The PDK used here is IHP SG13G2 with a modified .lib file: the timing, capacitance and power values were changed, while the .lef, .gds and wire RC files are unchanged. All results below are for the modified .lib, and differ from what the original PDK gives.

## config.mk

```make
export PLATFORM = ihp-sg13g2
export DESIGN_NAME = alu_seq
export DESIGN_NICKNAME = d
export VERILOG_FILES = /design/src/rtl/alu_seq.sv
export SDC_FILE = /design/constraint.sdc
export NUM_CORES = 1
export LEC_CHECK = 0
export ABC_AREA = 0
export BUFFER_PORTS_ARGS = -buffer_cell sg13g2_buf_2
export CAP_MARGIN = 0
export CORE_UTILIZATION = 43
export DETAILED_ROUTE_END_ITERATION = 6
export LIB_FILES = /design/modified/sg13g2_stdcell_typ_1p20V_25C.lib
export REMOVE_ABC_BUFFERS = 1
export SLEW_MARGIN = 20
export SYNTH_ARGS = -nofsm -noshare
export SYNTH_HDL_FRONTEND = slang
export SYNTH_SLANG_ARGS = --single-unit
```

## constraint.sdc

```tcl
create_clock -name clk -period 2 [get_ports clk]
set_input_delay 0.1 -clock clk [delete_from_list [all_inputs] [get_ports clk]]
set_output_delay 0.1 -clock clk [all_outputs]
set_load 0.01 [all_outputs]
```

## src/rtl/alu_seq.sv

```systemverilog
// alu_seq: registered, parametrised-width ALU with a valid/ready operand handshake.
// Single-cycle ops complete on the accept edge. MUL is an iterative shift-add
// multiply that takes WIDTH cycles in the MUL state.
// Ports:
//   clk, rst_n        clock, asynchronous active-low reset
//   in_valid/in_ready operand handshake; in_ready is high only in IDLE
//   a, b, sel_alu     operands and 4-bit op select, sampled only at accept
//   out_valid         one-cycle pulse when result/cout/zout are freshly valid
//   result/cout/zout  registered result, carry/borrow/overflow flag, zero flag
//   busy              multiply in progress
module alu_seq #(
  parameter int unsigned WIDTH = 8,
  parameter int unsigned CNT_W = $clog2(WIDTH) + 1
) (
  input  logic             clk,
  input  logic             rst_n,
  input  logic             in_valid,
  output logic             in_ready,
  input  logic [WIDTH-1:0] a,
  input  logic [WIDTH-1:0] b,
  input  logic [3:0]       sel_alu,
  output logic             out_valid,
  output logic [WIDTH-1:0] result,
  output logic             cout,
  output logic             zout,
  output logic             busy
);

  localparam logic [3:0] OpAdd   = 4'b0001;
  localparam logic [3:0] OpSub   = 4'b0010;
  localparam logic [3:0] OpNor   = 4'b0011;
  localparam logic [3:0] OpShr   = 4'b0100;
  localparam logic [3:0] OpShl   = 4'b0101;
  localparam logic [3:0] OpPassA = 4'b0110;
  localparam logic [3:0] OpPassB = 4'b0111;
  localparam logic [3:0] OpMul   = 4'b1000;
  localparam logic [3:0] OpAdc   = 4'b1001;

  typedef enum logic [1:0] {StIdle, StMul, StDone} state_e;

  state_e               state_q, state_d;
  logic [WIDTH-1:0]     result_q, result_d;
  logic                 cout_q, cout_d;
  logic                 zout_q, zout_d;
  logic                 c_flag_q, c_flag_d;
  logic [CNT_W-1:0]     cnt_q, cnt_d;
  logic [2*WIDTH-1:0]   acc_q, acc_d;
  logic [2*WIDTH-1:0]   mcand_q, mcand_d;
  logic [WIDTH-1:0]     mplier_q, mplier_d;

  logic [WIDTH:0]       alu_wide;
  logic                 alu_loads_c;
  logic [2*WIDTH-1:0]   acc_sum;

  // Single-cycle datapath, evaluated on the live inputs; only used at accept.
  always_comb begin
    alu_wide    = '0;
    alu_loads_c = 1'b0;
    case (sel_alu)
      OpAdd: begin
        alu_wide    = {1'b0, a} + {1'b0, b};
        alu_loads_c = 1'b1;
      end
      OpSub: begin
        alu_wide    = {1'b0, a} - {1'b0, b};
        alu_loads_c = 1'b1;
      end
      OpNor:   alu_wide = {1'b0, ~(a | b)};
      OpShr:   alu_wide = {2'b00, a[WIDTH-1:1]};
      OpShl: begin
        alu_wide    = {a, 1'b0};
        alu_loads_c = 1'b1;
      end
      OpPassA: alu_wide = {1'b0, a};
      OpPassB: alu_wide = {1'b0, b};
      OpAdc: begin
        alu_wide    = {1'b0, a} + {1'b0, b} + {{WIDTH{1'b0}}, c_flag_q};
        alu_loads_c = 1'b1;
      end
      default: alu_wide = '0;
    endcase
  end

  assign acc_sum = acc_q + (mplier_q[0] ? mcand_q : '0);

  always_comb begin
    state_d  = state_q;
    result_d = result_q;
    cout_d   = cout_q;
    zout_d   = zout_q;
    c_flag_d = c_flag_q;
    cnt_d    = cnt_q;
    acc_d    = acc_q;
    mcand_d  = mcand_q;
    mplier_d = mplier_q;

    unique case (state_q)
      StIdle: begin
        if (in_valid) begin
          if (sel_alu == OpMul) begin
            state_d  = StMul;
            acc_d    = '0;
            mcand_d  = {{WIDTH{1'b0}}, a};
            mplier_d = b;
            cnt_d    = '0;
          end else begin
            state_d  = StDone;
            result_d = alu_wide[WIDTH-1:0];
            cout_d   = alu_wide[WIDTH];
            zout_d   = (alu_wide[WIDTH-1:0] == '0);
            if (alu_loads_c) c_flag_d = alu_wide[WIDTH];
          end
        end
      end
      StMul: begin
        // One multiplier bit per cycle, LSB first.
        acc_d    = acc_sum;
        mcand_d  = mcand_q << 1;
        mplier_d = mplier_q >> 1;
        cnt_d    = cnt_q + CNT_W'(1);
        if (cnt_q == CNT_W'(WIDTH - 1)) begin
          state_d  = StDone;
          cnt_d    = '0;
          result_d = acc_sum[WIDTH-1:0];
          cout_d   = |acc_sum[2*WIDTH-1:WIDTH];
          zout_d   = (acc_sum[WIDTH-1:0] == '0);
          c_flag_d = |acc_sum[2*WIDTH-1:WIDTH];
        end
      end
      StDone:  state_d = StIdle;
      default: state_d = StIdle;
    endcase
  end

  always_ff @(posedge clk or negedge rst_n) begin
    if (!rst_n) begin
      state_q  <= StIdle;
      result_q <= '0;
      cout_q   <= 1'b0;
      zout_q   <= 1'b1;
      c_flag_q <= 1'b0;
      cnt_q    <= '0;
      acc_q    <= '0;
      mcand_q  <= '0;
      mplier_q <= '0;
    end else begin
      state_q  <= state_d;
      result_q <= result_d;
      cout_q   <= cout_d;
      zout_q   <= zout_d;
      c_flag_q <= c_flag_d;
      cnt_q    <= cnt_d;
      acc_q    <= acc_d;
      mcand_q  <= mcand_d;
      mplier_q <= mplier_d;
    end
  end

  assign in_ready  = (state_q == StIdle);
  assign busy      = (state_q == StMul);
  assign out_valid = (state_q == StDone);
  assign result    = result_q;
  assign cout      = cout_q;
  assign zout      = zout_q;

endmodule
```

## ihp-sg13g2_excerpts/config.mk

```make
# Excerpt of ihp-sg13g2/config.mk
# The design's config.mk overrides what is set with ?=.
export DONT_USE_CELLS += \
sg13g2_lgcp_1 \
sg13g2_sighold \
sg13g2_slgcp_1 \
sg13g2_dfrbp_2
export IO_PLACER_V ?= Metal2
export IO_PLACER_H ?= Metal3
export MIN_ROUTING_LAYER    ?= Metal2
export MAX_ROUTING_LAYER    ?= Metal5
```

## ihp-sg13g2_excerpts/tech.lef

```lef
# Excerpt of ihp-sg13g2/lef/sg13g2_tech.lef
LAYER Metal2
  TYPE ROUTING ;
  DIRECTION VERTICAL ;
  PITCH 0.48 ;
  WIDTH 0.20 ;
END Metal2
LAYER Metal3
  TYPE ROUTING ;
  DIRECTION HORIZONTAL ;
  PITCH 0.42 ;
  WIDTH 0.20 ;
END Metal3
LAYER Metal4
  TYPE ROUTING ;
  DIRECTION VERTICAL ;
  PITCH 0.48 ;
  WIDTH 0.20 ;
END Metal4
LAYER Metal5
  TYPE ROUTING ;
  DIRECTION HORIZONTAL ;
  PITCH 0.42 ;
  WIDTH 0.20 ;
END Metal5
# Excerpt of ihp-sg13g2/lef/sg13g2_stdcell.lef
SITE CoreSite
  CLASS CORE ;
  SIZE 0.48 BY 3.78 ;
END CoreSite
```

## ihp-sg13g2_excerpts/setRC.tcl

```tcl
# Excerpt of ihp-sg13g2/setRC.tcl
# Resistance in kohm and capacitance in pF, per um of wire. Final timing uses extracted values instead.
set_layer_rc -layer Metal2 -resistance 2.53519E-03 -capacitance 1.69121E-04
set_layer_rc -layer Metal3 -resistance 1.54329E-03 -capacitance 1.82832E-04
set_layer_rc -layer Metal4 -resistance 6.31424E-04 -capacitance 1.66454E-04
set_layer_rc -layer Metal5 -resistance 6.84051E-04 -capacitance 8.57431E-05
set_wire_rc -signal -resistance 2.07259E-03 -capacitance 1.73072E-04
set_wire_rc -clock -resistance 2.48603E-03 -capacitance 1.44812E-04
```

## ihp-sg13g2_excerpts/modified/cells.lib

```liberty
/* modified .lib: these are not the original PDK's values */
/* Excerpt of the modified library that the flow read. Cells: for some kinds of gate, the type with
   the most total area after synthesis (run 1). Some cells of the worst setup path after synthesis
   (run 1) are included. Delay tables are given for some arcs of that path, cut to the rows and
   columns near its slews and loads. Where several tables fit an arc's edges, the slowest sets its
   delay; tables that set no delay on this path are left out. The other tables are samples, cut to
   their first index points. Everything else is left out. */
/* /design/modified/sg13g2_stdcell_typ_1p20V_25C.lib (modified) */
library (sg13g2_stdcell_typ_1p20V_25C) {
  delay_model : table_lookup;
  capacitive_load_unit (1,pf);
  leakage_power_unit : "1pW";
  time_unit : "1ns";
  voltage_unit : "1V";
  input_threshold_pct_fall : 50;
  input_threshold_pct_rise : 50;
  nom_voltage : 1.2;
  output_threshold_pct_fall : 50;
  output_threshold_pct_rise : 50;
  slew_lower_threshold_pct_fall : 20;
  slew_lower_threshold_pct_rise : 20;
  slew_upper_threshold_pct_fall : 80;
  slew_upper_threshold_pct_rise : 80;
  power_lut_template (POWER_7x7ds1) {
    variable_1 : input_transition_time;
    variable_2 : total_output_net_capacitance;
  }
  lu_table_template (TIMING_DELAY_7x7ds1) {
    variable_1 : input_net_transition;
    variable_2 : total_output_net_capacitance;
  }
  power_lut_template (passive_POWER_7x1ds1) {
    variable_1 : input_transition_time;
  }
  cell (sg13g2_a21oi_1) {
    area : 9.072;
    pin (Y) {
      direction : "output";
      function : "!((A1*A2)+B1)";
      timing () {
        related_pin : "A2";
        timing_sense : negative_unate;
        timing_type : combinational;
        cell_fall (TIMING_DELAY_7x7ds1) {
          index_1 ("0.0966, 0.174");
          index_2 ("0.001, 0.0234");
          values ( \
            "0.0638222, 0.154513", \
            "0.0804812, 0.182972" \
          );
        }
      }
    }
    pin (A1) {
      direction : "input";
      capacitance : 0.00334545;
      rise_capacitance : 0.00331437;
      fall_capacitance : 0.00337653;
    }
    pin (A2) {
      direction : "input";
      capacitance : 0.00338493;
      rise_capacitance : 0.00343636;
      fall_capacitance : 0.00333351;
    }
    pin (B1) {
      direction : "input";
      capacitance : 0.0031949;
      rise_capacitance : 0.00327317;
      fall_capacitance : 0.00311665;
    }
  }
  cell (sg13g2_a22oi_1) {
    area : 10.8486;
    cell_leakage_power : 63.8779;
    pin (Y) {
      direction : "output";
      function : "!((A1*A2)+(B1*B2))";
    }
    pin (A1) {
      direction : "input";
      capacitance : 0.00344501;
      rise_capacitance : 0.00341943;
      fall_capacitance : 0.00347058;
    }
    pin (A2) {
      direction : "input";
      capacitance : 0.00343622;
      rise_capacitance : 0.00349324;
      fall_capacitance : 0.00337921;
    }
    pin (B1) {
      direction : "input";
      capacitance : 0.00337204;
      rise_capacitance : 0.00352431;
      fall_capacitance : 0.00321978;
    }
    pin (B2) {
      direction : "input";
      capacitance : 0.00334708;
      rise_capacitance : 0.00341746;
      fall_capacitance : 0.00327672;
    }
  }
  cell (sg13g2_and2_1) {
    area : 9.072;
    cell_leakage_power : 81.1899;
    pin (X) {
      direction : "output";
      function : "(A*B)";
      timing () {
        related_pin : "A";
        timing_sense : positive_unate;
        timing_type : combinational;
        cell_rise (TIMING_DELAY_7x7ds1) {
          index_1 ("0.0186, 0.0966, 0.174");
          index_2 ("0.001, 0.0234, 0.039");
          values ( \
            "0.079557, 0.162098, 0.214542", \
            "0.118185, 0.201894, 0.254246", \
            "0.143533, 0.228234, 0.280858" \
          );
        }
      }
    }
    pin (A) {
      direction : "input";
      capacitance : 0.0032799;
      rise_capacitance : 0.00328224;
      fall_capacitance : 0.00327755;
    }
    pin (B) {
      direction : "input";
      capacitance : 0.00327159;
      rise_capacitance : 0.00334045;
      fall_capacitance : 0.00320273;
    }
  }
  cell (sg13g2_buf_1) {
    area : 7.2576;
    cell_leakage_power : 54.0553;
    pin (X) {
      direction : "output";
      function : "A";
    }
    pin (A) {
      direction : "input";
      capacitance : 0.0026029;
      rise_capacitance : 0.00263664;
      fall_capacitance : 0.00256916;
    }
  }
  cell (sg13g2_buf_4) {
    area : 14.5152;
    pin (X) {
      direction : "output";
      function : "A";
      timing () {
        related_pin : "A";
        timing_sense : positive_unate;
        timing_type : combinational;
        cell_rise (TIMING_DELAY_7x7ds1) {
          index_1 ("0.0186, 0.0966, 0.174, 0.3294");
          index_2 ("0.001, 0.0936, 0.156");
          values ( \
            "0.0800749, 0.165513, 0.215258", \
            "0.127195, 0.21397, 0.263456", \
            "0.160538, 0.250107, 0.299403", \
            "0.210198, 0.305831, 0.353879" \
          );
        }
      }
    }
    pin (A) {
      direction : "input";
      capacitance : 0.00425747;
      rise_capacitance : 0.00443808;
      fall_capacitance : 0.00407688;
    }
  }
  cell (sg13g2_dfrbpq_1) {
    area : 48.9888;
    cell_leakage_power : 199.101;
    pin (Q) {
      direction : "output";
      function : "IQ";
      timing () {
        related_pin : "CLK";
        timing_sense : non_unate;
        timing_type : rising_edge;
        cell_rise (TIMING_DELAY_7x7ds1) {
          index_1 ("0.0186, 0.0966");
          index_2 ("0.001, 0.0234");
          values ( \
            "0.225089, 0.319041", \
            "0.279192, 0.373971" \
          );
        }
      }
    }
    pin (CLK) {
      direction : "input";
      capacitance : 0.00310204;
      rise_capacitance : 0.00332567;
      fall_capacitance : 0.00284114;
      internal_power () {
        rise_power (passive_POWER_7x1ds1) {
          index_1 ("0.0186, 0.0966, 0.174");
          values ( \
            "0.00994212, 0.00959445, 0.00961821" \
          );
        }
      }
    }
    pin (D) {
      direction : "input";
      capacitance : 0.00158997;
      rise_capacitance : 0.00157867;
      fall_capacitance : 0.00160129;
    }
    pin (RESET_B) {
      direction : "input";
      capacitance : 0.00569706;
      rise_capacitance : 0.00570818;
      fall_capacitance : 0.00568779;
    }
    ff (IQ,IQN) {
      clear : "RESET_B'";
      clocked_on : "CLK";
      next_state : "D";
    }
  }
  cell (sg13g2_inv_1) {
    area : 5.4432;
    cell_leakage_power : 31.5016;
    pin (Y) {
      direction : "output";
      function : "!(A)";
      timing () {
        related_pin : "A";
        timing_sense : negative_unate;
        timing_type : combinational;
        cell_rise (TIMING_DELAY_7x7ds1) {
          index_1 ("0.0186, 0.0966");
          index_2 ("0.001, 0.0234");
          values ( \
            "0.0222099, 0.0916887", \
            "0.0430201, 0.137569" \
          );
        }
      }
    }
    pin (A) {
      direction : "input";
      capacitance : 0.00249468;
      rise_capacitance : 0.0025397;
      fall_capacitance : 0.00244967;
    }
  }
  cell (sg13g2_mux2_1) {
    area : 18.144;
    cell_leakage_power : 120.706;
    pin (X) {
      direction : "output";
      function : "(!S*A0)+(S*A1)";
      timing () {
        related_pin : "S";
        timing_sense : negative_unate;
        timing_type : combinational;
        when : "(A0 * !A1)";
        cell_fall (TIMING_DELAY_7x7ds1) {
          index_1 ("0.0966, 0.174, 0.3294, 0.6408");
          index_2 ("0.001, 0.0234, 0.039");
          values ( \
            "0.139314, 0.192778, 0.222139", \
            "0.156545, 0.209914, 0.239396", \
            "0.181263, 0.234708, 0.264109", \
            "0.217418, 0.270882, 0.30036" \
          );
        }
      }
    }
    pin (A0) {
      direction : "input";
      capacitance : 0.00247469;
      rise_capacitance : 0.00251248;
      fall_capacitance : 0.00243689;
    }
    pin (A1) {
      direction : "input";
      capacitance : 0.0025673;
      rise_capacitance : 0.00260494;
      fall_capacitance : 0.00252966;
    }
    pin (S) {
      direction : "input";
      capacitance : 0.00449478;
      rise_capacitance : 0.00453597;
      fall_capacitance : 0.00445359;
    }
  }
  cell (sg13g2_nand2_1) {
    area : 7.2576;
    cell_leakage_power : 31.6858;
    pin (Y) {
      direction : "output";
      function : "!(A*B)";
    }
    pin (A) {
      direction : "input";
      capacitance : 0.00317452;
      rise_capacitance : 0.0032204;
      fall_capacitance : 0.00312864;
    }
    pin (B) {
      direction : "input";
      capacitance : 0.00327593;
      rise_capacitance : 0.00340563;
      fall_capacitance : 0.00314622;
    }
  }
  cell (sg13g2_nand4_1) {
    area : 10.8864;
    pin (Y) {
      direction : "output";
      function : "!(A*B*C*D)";
      timing () {
        related_pin : "B";
        timing_sense : negative_unate;
        timing_type : combinational;
        cell_fall (TIMING_DELAY_7x7ds1) {
          index_1 ("0.0966, 0.174, 0.3294");
          index_2 ("0.001, 0.0234");
          values ( \
            "0.0728284, 0.210919", \
            "0.086652, 0.233696", \
            "0.106626, 0.275121" \
          );
        }
      }
    }
    pin (A) {
      direction : "input";
      capacitance : 0.00315813;
      rise_capacitance : 0.00319272;
      fall_capacitance : 0.00312354;
    }
    pin (B) {
      direction : "input";
      capacitance : 0.00331137;
      rise_capacitance : 0.00341768;
      fall_capacitance : 0.00320506;
    }
    pin (C) {
      direction : "input";
      capacitance : 0.00333198;
      rise_capacitance : 0.00345226;
      fall_capacitance : 0.00321169;
    }
    pin (D) {
      direction : "input";
      capacitance : 0.00329927;
      rise_capacitance : 0.0034334;
      fall_capacitance : 0.00316516;
    }
  }
  cell (sg13g2_nor2_1) {
    area : 7.2576;
    cell_leakage_power : 43.1202;
    pin (Y) {
      direction : "output";
      function : "!(A+B)";
      internal_power () {
        related_pin : "B";
        rise_power (POWER_7x7ds1) {
          index_1 ("0.0186, 0.0966, 0.174");
          index_2 ("0.001, 0.0234");
          values ( \
            "0.00315613, 0.00374646", \
            "0.00303827, 0.00338857", \
            "0.00325599, 0.00335732" \
          );
        }
      }
    }
    pin (A) {
      direction : "input";
      capacitance : 0.00334475;
      rise_capacitance : 0.0033134;
      fall_capacitance : 0.0033761;
    }
    pin (B) {
      direction : "input";
      capacitance : 0.00321097;
      rise_capacitance : 0.00329205;
      fall_capacitance : 0.00312987;
    }
  }
  cell (sg13g2_nor2b_1) {
    area : 9.072;
    pin (Y) {
      direction : "output";
      function : "!(A+!B_N)";
      timing () {
        related_pin : "B_N";
        timing_sense : positive_unate;
        timing_type : combinational;
        cell_rise (TIMING_DELAY_7x7ds1) {
          index_1 ("0.0186, 0.0966, 0.174");
          index_2 ("0.001, 0.0234");
          values ( \
            "0.0884254, 0.249935", \
            "0.129678, 0.291492", \
            "0.156196, 0.318233" \
          );
        }
      }
    }
    pin (A) {
      direction : "input";
      capacitance : 0.00321583;
      rise_capacitance : 0.00329712;
      fall_capacitance : 0.00313454;
    }
    pin (B_N) {
      direction : "input";
      capacitance : 0.00249252;
      rise_capacitance : 0.00252574;
      fall_capacitance : 0.00245931;
    }
  }
  cell (sg13g2_o21ai_1) {
    area : 9.072;
    cell_leakage_power : 81.0496;
    pin (Y) {
      direction : "output";
      function : "!((A1+A2)*B1)";
      timing () {
        related_pin : "A2";
        timing_sense : negative_unate;
        timing_type : combinational;
        cell_rise (TIMING_DELAY_7x7ds1) {
          index_1 ("0.0186, 0.0966");
          index_2 ("0.001, 0.0234, 0.039");
          values ( \
            "0.0508809, 0.188237, 0.28165", \
            "0.0764707, 0.219233, 0.312953" \
          );
        }
      }
    }
    pin (A1) {
      direction : "input";
      capacitance : 0.00441673;
      rise_capacitance : 0.00453808;
      fall_capacitance : 0.00429539;
    }
    pin (A2) {
      direction : "input";
      capacitance : 0.00437619;
      rise_capacitance : 0.00462108;
      fall_capacitance : 0.00413129;
    }
    pin (B1) {
      direction : "input";
      capacitance : 0.00420462;
      rise_capacitance : 0.0043225;
      fall_capacitance : 0.00408673;
    }
  }
  cell (sg13g2_or2_1) {
    area : 9.072;
    cell_leakage_power : 51.7028;
    pin (X) {
      direction : "output";
      function : "(A+B)";
      timing () {
        related_pin : "A";
        timing_sense : positive_unate;
        timing_type : combinational;
        cell_rise (TIMING_DELAY_7x7ds1) {
          index_1 ("0.0186, 0.0966, 0.174");
          index_2 ("0.001, 0.0234, 0.039");
          values ( \
            "0.072713, 0.15782, 0.213848", \
            "0.120654, 0.206436, 0.262533", \
            "0.151571, 0.238475, 0.294519" \
          );
        }
      }
    }
    pin (A) {
      direction : "input";
      capacitance : 0.00288844;
      rise_capacitance : 0.00287738;
      fall_capacitance : 0.00289948;
    }
    pin (B) {
      direction : "input";
      capacitance : 0.00268763;
      rise_capacitance : 0.00274828;
      fall_capacitance : 0.00262697;
    }
  }
  cell (sg13g2_xnor2_1) {
    area : 14.5152;
    cell_leakage_power : 105.174;
    pin (Y) {
      direction : "output";
      function : "!(A^B)";
      timing () {
        related_pin : "A";
        timing_sense : non_unate;
        timing_type : combinational;
        cell_rise (TIMING_DELAY_7x7ds1) {
          index_1 ("0.0186, 0.0966, 0.174");
          index_2 ("0.001, 0.0234, 0.039");
          values ( \
            "0.0658193, 0.225562, 0.33438", \
            "0.0991447, 0.264485, 0.373744", \
            "0.119847, 0.298104, 0.408306" \
          );
        }
      }
      internal_power () {
        related_pin : "B";
        rise_power (POWER_7x7ds1) {
          index_1 ("0.0186, 0.0966, 0.174");
          index_2 ("0.001, 0.0234");
          values ( \
            "0.00779557, 0.00776317", \
            "0.00746512, 0.00761962", \
            "0.00747059, 0.00763328" \
          );
        }
      }
    }
    pin (A) {
      direction : "input";
      capacitance : 0.00567801;
      rise_capacitance : 0.00571153;
      fall_capacitance : 0.00564449;
    }
    pin (B) {
      direction : "input";
      capacitance : 0.00513919;
      rise_capacitance : 0.00516071;
      fall_capacitance : 0.00511768;
    }
  }
}
```

(results with the modified .lib)
== The excerpt's cells in the synthesized netlist (run 1) ==
Instances and area
  dfrbpq_1: count 57, area 2792.4 µm²
  nor2_1: count 75, area 544.3 µm²
  xnor2_1: count 35, area 508.0 µm²
  o21ai_1: count 55, area 499.0 µm²
  nand2_1: count 63, area 457.2 µm²
  a22oi_1: count 42, area 455.6 µm²
  a21oi_1: count 50, area 453.6 µm²
  inv_1: count 51, area 277.6 µm²
  buf_1: count 31, area 225.0 µm²
  buf_4: count 9, area 130.6 µm²
  mux2_1: count 7, area 127.0 µm²
  and2_1: count 12, area 108.9 µm²
  nor2b_1: count 10, area 90.7 µm²
  or2_1: count 9, area 81.6 µm²
  nand4_1: count 5, area 54.4 µm²
  other types (25): count 179, area 2217.2 µm²
  all cells: count 690, area 9023.2 µm²

== Worst setup path after synthesis (run 1), arc by arc ==
No wires, ideal clock.
Launch
  path kind: reg2reg
  clock arrival at the launching flip-flop: 0.0000 ns
Arc by arc
  dfrbpq_1: pins CLK->Q, transitions rise->rise, input transition 0.0000 ns, fanout 4, output load 0.0172 pF, arc delay 0.2798 ns, output arrival 0.2798 ns
  buf_4: pins A->X, transitions rise->rise, input transition 0.1140 ns, fanout 10, output load 0.0341 pF, arc delay 0.1659 ns, output arrival 0.4457 ns
  nor2b_1: pins B_N->Y, transitions rise->rise, input transition 0.0607 ns, fanout 1, output load 0.0034 pF, arc delay 0.1282 ns, output arrival 0.5738 ns
  a22oi_1: pins A1->Y, transitions rise->fall, input transition 0.0643 ns, fanout 1, output load 0.0041 pF, arc delay 0.0679 ns, output arrival 0.6417 ns
  o21ai_1: pins A2->Y, transitions fall->rise, input transition 0.0588 ns, fanout 3, output load 0.0101 pF, arc delay 0.1210 ns, output arrival 0.7627 ns
  a21oi_1: pins A2->Y, transitions rise->fall, input transition 0.1202 ns, fanout 2, output load 0.0090 pF, arc delay 0.1025 ns, output arrival 0.8652 ns
  nor3_1: pins C->Y, transitions fall->rise, input transition 0.0712 ns, fanout 3, output load 0.0148 pF, arc delay 0.2427 ns, output arrival 1.1079 ns
  mux2_1: pins S->X, transitions rise->fall, input transition 0.2743 ns, fanout 1, output load 0.0032 pF, arc delay 0.1779 ns, output arrival 1.2858 ns
  nor4_1: pins C->Y, transitions fall->rise, input transition 0.0297 ns, fanout 1, output load 0.0034 pF, arc delay 0.1598 ns, output arrival 1.4455 ns
  nand4_1: pins B->Y, transitions rise->fall, input transition 0.1503 ns, fanout 2, output load 0.0063 pF, arc delay 0.1164 ns, output arrival 1.5619 ns
  nor4_1: pins C->Y, transitions fall->rise, input transition 0.0892 ns, fanout 1, output load 0.0035 pF, arc delay 0.1840 ns, output arrival 1.7458 ns
  a22oi_1: pins B1->Y, transitions rise->fall, input transition 0.1556 ns, fanout 1, output load 0.0016 pF, arc delay 0.0706 ns, output arrival 1.8164 ns
End of the path
  data arrival time: 1.8164 ns
  required time: 1.8111 ns
  slack: -0.0053 ns

(results with the modified .lib)
==> summary.md, run 1 <==
| Metric | Value |
|---|---|
| Post-synthesis compound-gate area fraction | 23.43% |
| Grt ovf | 0 |
| Fmax achieved | 0.4903 GHz |
| CP endpoint kind | flip-flop |
| Post-Syn Area | 9025 um^2 |
| Routability cong. | 0.5035 |
| Root buffer cell | buf_8 |
| Wirelength, routed | 20440 um |
| Syn-to-layout area delta | 20.51% |
| Post-Layout Cell Count | 839 |
| Yosys top cell area share | 30.95% |
| Drt via density | 6.597 |
| Total GRT Usage | 8.719% |
| Final setup fails | 2 |
| CTS tree | done |
| Combinational family with the most area after synthesis | simple AND/OR/NAND/NOR gates |
| Synth unique cells | 40 |
| Largest net degree at the start of global routing | 17 |
| Antenna violations before repair | 0 |
| Vias | 5535 |
| Ant diodes | 0 |
| # rows | 37 |
| Minimum clock period after layout | 2040 ps |
| Relative slew slack | 79.94% |
| Peak VDD IR | 21.24 mV |
| Post-route setup slack | -39.52 ps |
| Final core utilization | 53.82% |
| Pwr/cell area | 695.3 nW/um^2 |
| Final period utilization | 102.0% |
| Cts bufs inserted | 17 |
| Commonest cells in the netlist | nor2_1 (75), nand2_1 (63), dfrbpq_1 (57) |
| Max-fanout violation count | 1 |
| CTS max path bufs | 2 |
| Mux cell area share after synthesis | 1.408% |
| Largest cells by area after synthesis | dfrbpq_1 (31%), nor2_1 (6.0%), xnor2_1 (5.6%), o21ai_1 (5.5%), nand2_1 (5.1%) |
| Core area | 20210 um^2 |
| Seq/Total Area, Yosys | 30.95% |
| Failing checks | fanout limit, setup timing |
| Crit-path cells | a22oi_1, or2_1, a221oi_1, a221oi_1, nor4_2, buf_1, a21o_1, a21o_1, nand4_1, nor4_2, a22oi_1 |
| Leakage power | 421.3 nW |
| Global-route wire length before repair | 33020 um |
| DR iter-0 viols | 378 |
| Nets | 857 |
| Crit Path Max Fanout | 6 |
| Area leader, netlist | dfrbpq_1 |
| Slowest cell on crit path | dfrbpq_2 |
| DIE HEIGHT | 179.9 um |
| Starting density of the core | 44.66% |
| Crit path launch type | flip-flop |
| Chip width | 179.9 um |
| Synth Flop Type | dfrbpq_1 |
| Average size of a mapped cell | 13.08 um^2 |
| IO Port Bufs | 35 |
| Max-cap check violation count | 0 |
| WP data required | 2190 ps |
| Mapped Cells | 690 |
| Remaining routing DRC violations | 0 |
| Layout cell share with drive strength beyond 1 | 14.54% |
| Fillers | 1149 |
| I/O pin total | 36 |
| Post-synthesis simple-gate area fraction | 26.10% |
| Data arrival, critical path | 2230 ps |
| Clock Skews | 7.580 ps |
| Status | complete, but fails checks |
| DIE AREA | 32350 um^2 |
| DRT antenna net count | 0 |
| Ys Warns | 1 |
| Tap cell count | 0 |
| Worst hold path type | input port to flip-flop |
| Xor/xnor share of the synthesized area | 8.204% |
| Most common cell in the netlist | nor2_1 |
| Worst-Skew Late Latency | 360 ps |
| Vias in the first global route | 5345 |
| Max-slew violations | 0 |
| CP Class | flip-flop to flip-flop |
| Htree depth | 4 |
| Worst-margin pin slew | 502.9 ps |
| CTS sink count | 57 |
| Clock edge transition at the registers on the reported setup and hold paths | 30 ps |
| #FFs+latches synth | 57 |
| Dpl cells | 796 |
| WL/cell | 24.36 um |
| Drt pass-1 iters | 5 |
| Detailed placement HPWL | 15910 um |
| CP max stage delay | 320 ps |
| Final hold vios | 0 |
| RSZ-0062 raised after global routing | true |
## flip-flops by register name (all words and copies together), names as in the netlist
register  flops
acc_q        16
mcand_q      16
cnt_q         4
state_q       2
result        8
cout          1
c_flag_q      1
zout          1
mplier_q      8
## layout make-up
class,instances,area (um^2),area share (%)
timing repair buffer,181,1508,13.86
multi-input combinational,524,5445,50.07
sequential,57,2818,25.91
inverter,53,292.1,2.686
clock buffer,24,812.9,7.474
## cell usage in the layout, fill, tap and decap left out, drive strengths merged, types with 4 or more instances in the layout
cell type,n
nand2b,16
nor3,21
or2,9
nand4,5
xor2,16
nand3,18
nand2,63
a21o,19
nand3b,6
xnor2,35
o21ai,55
buf,203
mux2,7
nor4,13
dfrbpq,57
or4,4
and3,7
inv,53
nor2b,10
a221oi,30
nor2,76
and2,13
a22oi,42
and4,5
a21oi,52
## path summary, 6_finish.rpt
| kind | startpoint | to | slack, ps | cells past startpoint |
|---|---|---|---|---|
| worst max-delay path | acc_q[8] | c_flag_q | -40 | 11 |
| worst min-delay path | b[5] | mplier_q[5] | 40 | 3 |
| worst max register to register | acc_q[8] | c_flag_q | -40 | 11 |
| worst min register to register | result[1] | result[1] | 370 | 2 |
| max in group asynchronous | rst_n | mcand_q[4] | 1260 | 3 |
| min in group asynchronous | rst_n | mcand_q[6] | 70 | 1 |
## per-layer routing
| layer | global-route usage [%] | routed length, um | up-vias |
|---|---|---|---|
| Metal3 | 12.93 | 8435 | 237 |
| Metal1 | - | - | 2750 |
| Metal4 | 0.4334 | 1321 | 2 |
| Metal5 | 0 | 12 | - |
| Metal2 | 22.59 | 10670 | 2546 |
## logic make-up after synthesis
logic type,after synthesis
simple gates,268
compound gates,198
buf+inv,109
flops,57
xor+xnor,51
mux,7
## worst max-delay path, delay by kind of cell (launching register included)
kind	cells	cell delay, ps
compound gates	6	620
buf+inv	1	160
simple gates	4	760
flops	1	320
## per-stage QoR
stage	worst slack (ps)	area (um^2)	total power, mW	hold slack (ps)	TNS [ps]
2_1_floorplan	-515.7	8422	4.000	220.4	-3016
5_1_grt	-203.7	10880	7.987	39.97	-598.1
6_report	-39.52	10880	7.562	35.22	-46.87
3_5_place_dp	-134.3	9723	5.008	363.1	-338.9
3_3_place_gp	-59.97	9723	4.938	354.2	-88.05
4_1_cts	0.3075	10670	7.403	26.93	0
## report_power, final
group | total [mW] | switching [mW] | internal, mW
logic | 3.04 | 1.59 | 1.45
clock network | 2.29 | 0.492 | 1.79
registers | 2.24 | 0.281 | 1.96
total | 7.56 | 2.36 | 5.20
## timing repair
| action | in CTS | in global routing |
|---|---|---|
| endpoints found under the hold margin | 2 | 0 |
| setup endpoints to repair | 4 | 10 |
| cloned | 0 | 0 |
| resized for setup | 10 | 28 |
| setup buffers | 5 | 12 |
| hold buffers | 2 | 0 |
| pin swaps | 7 | 26 |
(Power assumes the default switching activity.)
==> inputs of run 2 (changes only) <==
Settings changed: REMOVE_ABC_BUFFERS 1 to not set.
(results with the modified .lib)
==> summary.md, run 2 (same netlist as run 1, synthesis figures left out) <==
| Metric | Value |
|---|---|
| CP Class | flip-flop to flip-flop |
| Htree depth | 4 |
| WL/cell | 24.59 um |
| DRT antenna net count | 0 |
| Starting density of the core | 44.66% |
| WL Metal4 | 1190 um |
| CTS sink count | 57 |
| Pwr/cell area | 709.0 nW/um^2 |
| Net Sw Power | 2.456 mW |
| Grt ovf | 0 |
| Core area | 20210 um^2 |
| I/O pin total | 36 |
| WP data required | 2180 ps |
| Syn-to-layout area delta | 20.17% |
| CTS tree | done |
| Peak VDD IR | 17.24 mV |
| R2R setup slack | -140 ps |
| Clock edge transition at the registers on the reported setup and hold paths | 30 ps |
| Failing checks | fanout limit, setup timing |
| DIE HEIGHT | 179.9 um |
| Relative slew slack | 78.92% |
| Layout cell share with drive strength beyond 1 | 13.11% |
| CTS max path bufs | 2 |
| Total Neg Setup Slack | -261.0 ps |
| Cts bufs inserted | 17 |
| Clock power frac | 29.7% |
| Max-slew violations | 0 |
| Nets | 865 |
| Minimum clock period after layout | 2143 ps |
| Final setup fails | 2 |
| Ant diodes | 0 |
| Tap cell count | 0 |
| # rows | 37 |
| Chip width | 179.9 um |
| RSZ-0062 raised after global routing | true |
| DIE AREA | 32350 um^2 |
| Worst hold path type | input port to flip-flop |
| Crit path launch type | flip-flop |
| Cell area after layout | 10840 um^2 |
| IO Port Bufs | 35 |
| Synthesized net count | 713 |
| Total power | 7.689 mW |
| Reg2reg start | mcand_q[8] |
| Vias | 5536 |
| Routability cong. | 0.5201 |
| DRT Metal2 WL | 10750 um |
| Largest registers | acc_q x16, mcand_q x16 |
| Status | complete, but fails checks |
| DR WL Metal3 | 8889 um |
| CP startpoint | mcand_q[8] |
| Max-cap check violation count | 0 |
| Leakage power | 417.2 nW |
| Max-fanout violation count | 1 |
| Worst-margin pin slew | 528.7 ps |
| Drt pass-1 iters | 5 |
| Global-route wire length before repair | 32850 um |
| Remaining routing DRC violations | 0 |
| Post-route setup slack | -142.6 ps |
| Clock Skews | 6.913 ps |
| R2r endpoint | c_flag_q |
| Final period utilization | 107.1% |
| Drt via density | 6.536 |
| Worst-Skew Late Latency | 360 ps |
| Most common cell after layout, fill and taps aside | buf_1 |
| Data arrival, critical path | 2320 ps |
| Worst setup path endpoint | c_flag_q |
| Largest net degree at the start of global routing | 17 |
| Switch share | 31.95% |
| Commonest non-fill, non-tap cells in the layout | buf_1 (138), nor2_1 (72), nand2_1 (62) |
| DR iter-0 viols | 351 |
| Highest Signal Layer | Metal4 |
| Crit Path Max Fanout | 7 |
| Wirelength, routed | 20830 um |
| Internal | 5.232 mW |
| Final hold vios | 0 |
| Vias in the first global route | 5278 |
| Area after DPL | 9740 um^2 |
| Logic pwr share | 41.2% |
| CP endpoint kind | flip-flop |
| Sequential share of power | 29.1% |
| Fmax achieved | 0.4667 GHz |
| Antenna violations before repair | 0 |
| Reg2Reg Depth | 10 |
| Total GRT Usage | 8.688% |
| Detailed placement HPWL | 16190 um |
| Root buffer cell | buf_8 |
## run 2: changes by cell type in the layout (fill, tap and decap cells not counted), sizes merged
cell / before / now
buf: 203 / 211
## run 2: how the worst min path moves through the flow
stage | start | endpoint | slack, ps | cells past startpoint
2_1_floorplan | b[7] | mplier_q[7] | 220 | 2
3_3_place_gp | b[7] | mplier_q[7] | 350 | 3
3_5_place_dp | b[7] | mplier_q[7] | 350 | 3
4_1_cts | b[5] | mplier_q[5] | 20 | 3
5_1_grt | b[5] | mplier_q[5] | 30 | 3
6_report | b[5] | mplier_q[5] | 50 | 3
## run 2: final cells by class
| type | instances | area [um^2] |
|---|---|---|
| clock buffers | 24 | 812.9 |
| fillers | 1172 | 9362 |
| inverters | 53 | 295.7 |
| multi-input cells | 524 | 5443 |
| flip-flops and latches | 57 | 2809 |
| repair buffers | 189 | 1484 |
## run 2: power by group through the flow
stage	Combinational (mW)	Clock [mW]	Sequential (mW)
detailed placement	2.91	0	2.22
finish	3.17	2.29	2.24
global route	3.46	2.36	2.28
CTS	2.99	2.31	2.23
global placement	2.85	0	2.21
floorplan	2.10	0	2.11
## run 2: layer usage
| layer | track usage (%) | vias up |
|---|---|---|
| Metal5 | 0 | - |
| Metal4 | 0.2097 | 0 |
| Metal3 | 13.56 | 231 |
| Metal2 | 21.86 | 2530 |
| Metal1 | - | 2775 |
## run 2: what timing repair did
action / CTS / global route
setup buffers: 3 / 20
endpoints found under the setup margin: 3 / 4
pin swaps: 5 / 20
endpoints found under the hold margin: 2 / 0
resized for setup: 14 / 12
hold buffers: 2 / 0
## run 2: metrics by stage
| stage | hold slack (ps) | instances | utilization [%] | setup WS [ps] |
|---|---|---|---|---|
| 6_report | 45.52 | 847 | 53.67 | -142.6 |
| 5_1_grt | 33.82 | 847 | 53.67 | -293.0 |
| 4_1_cts | 15.48 | 831 | 52.81 | -82.90 |
| 3_5_place_dp | 350.1 | 802 | 48.20 | -156.4 |
| 3_3_place_gp | 348.5 | 802 | 48.20 | -32.20 |
| 2_1_floorplan | 220.4 | 690 | - | 79.95 |
## run 2: worst max-delay path, stage by stage, from the launching register on
cell	delay [ps]
dfrbpq_2	330
a22oi_1	80
or2_1	170
a221oi_1	200
a221oi_1	120
nor4_2	300
a21o_1	130
and4_1	180
nand4_1	170
nor4_2	220
a22oi_1	70
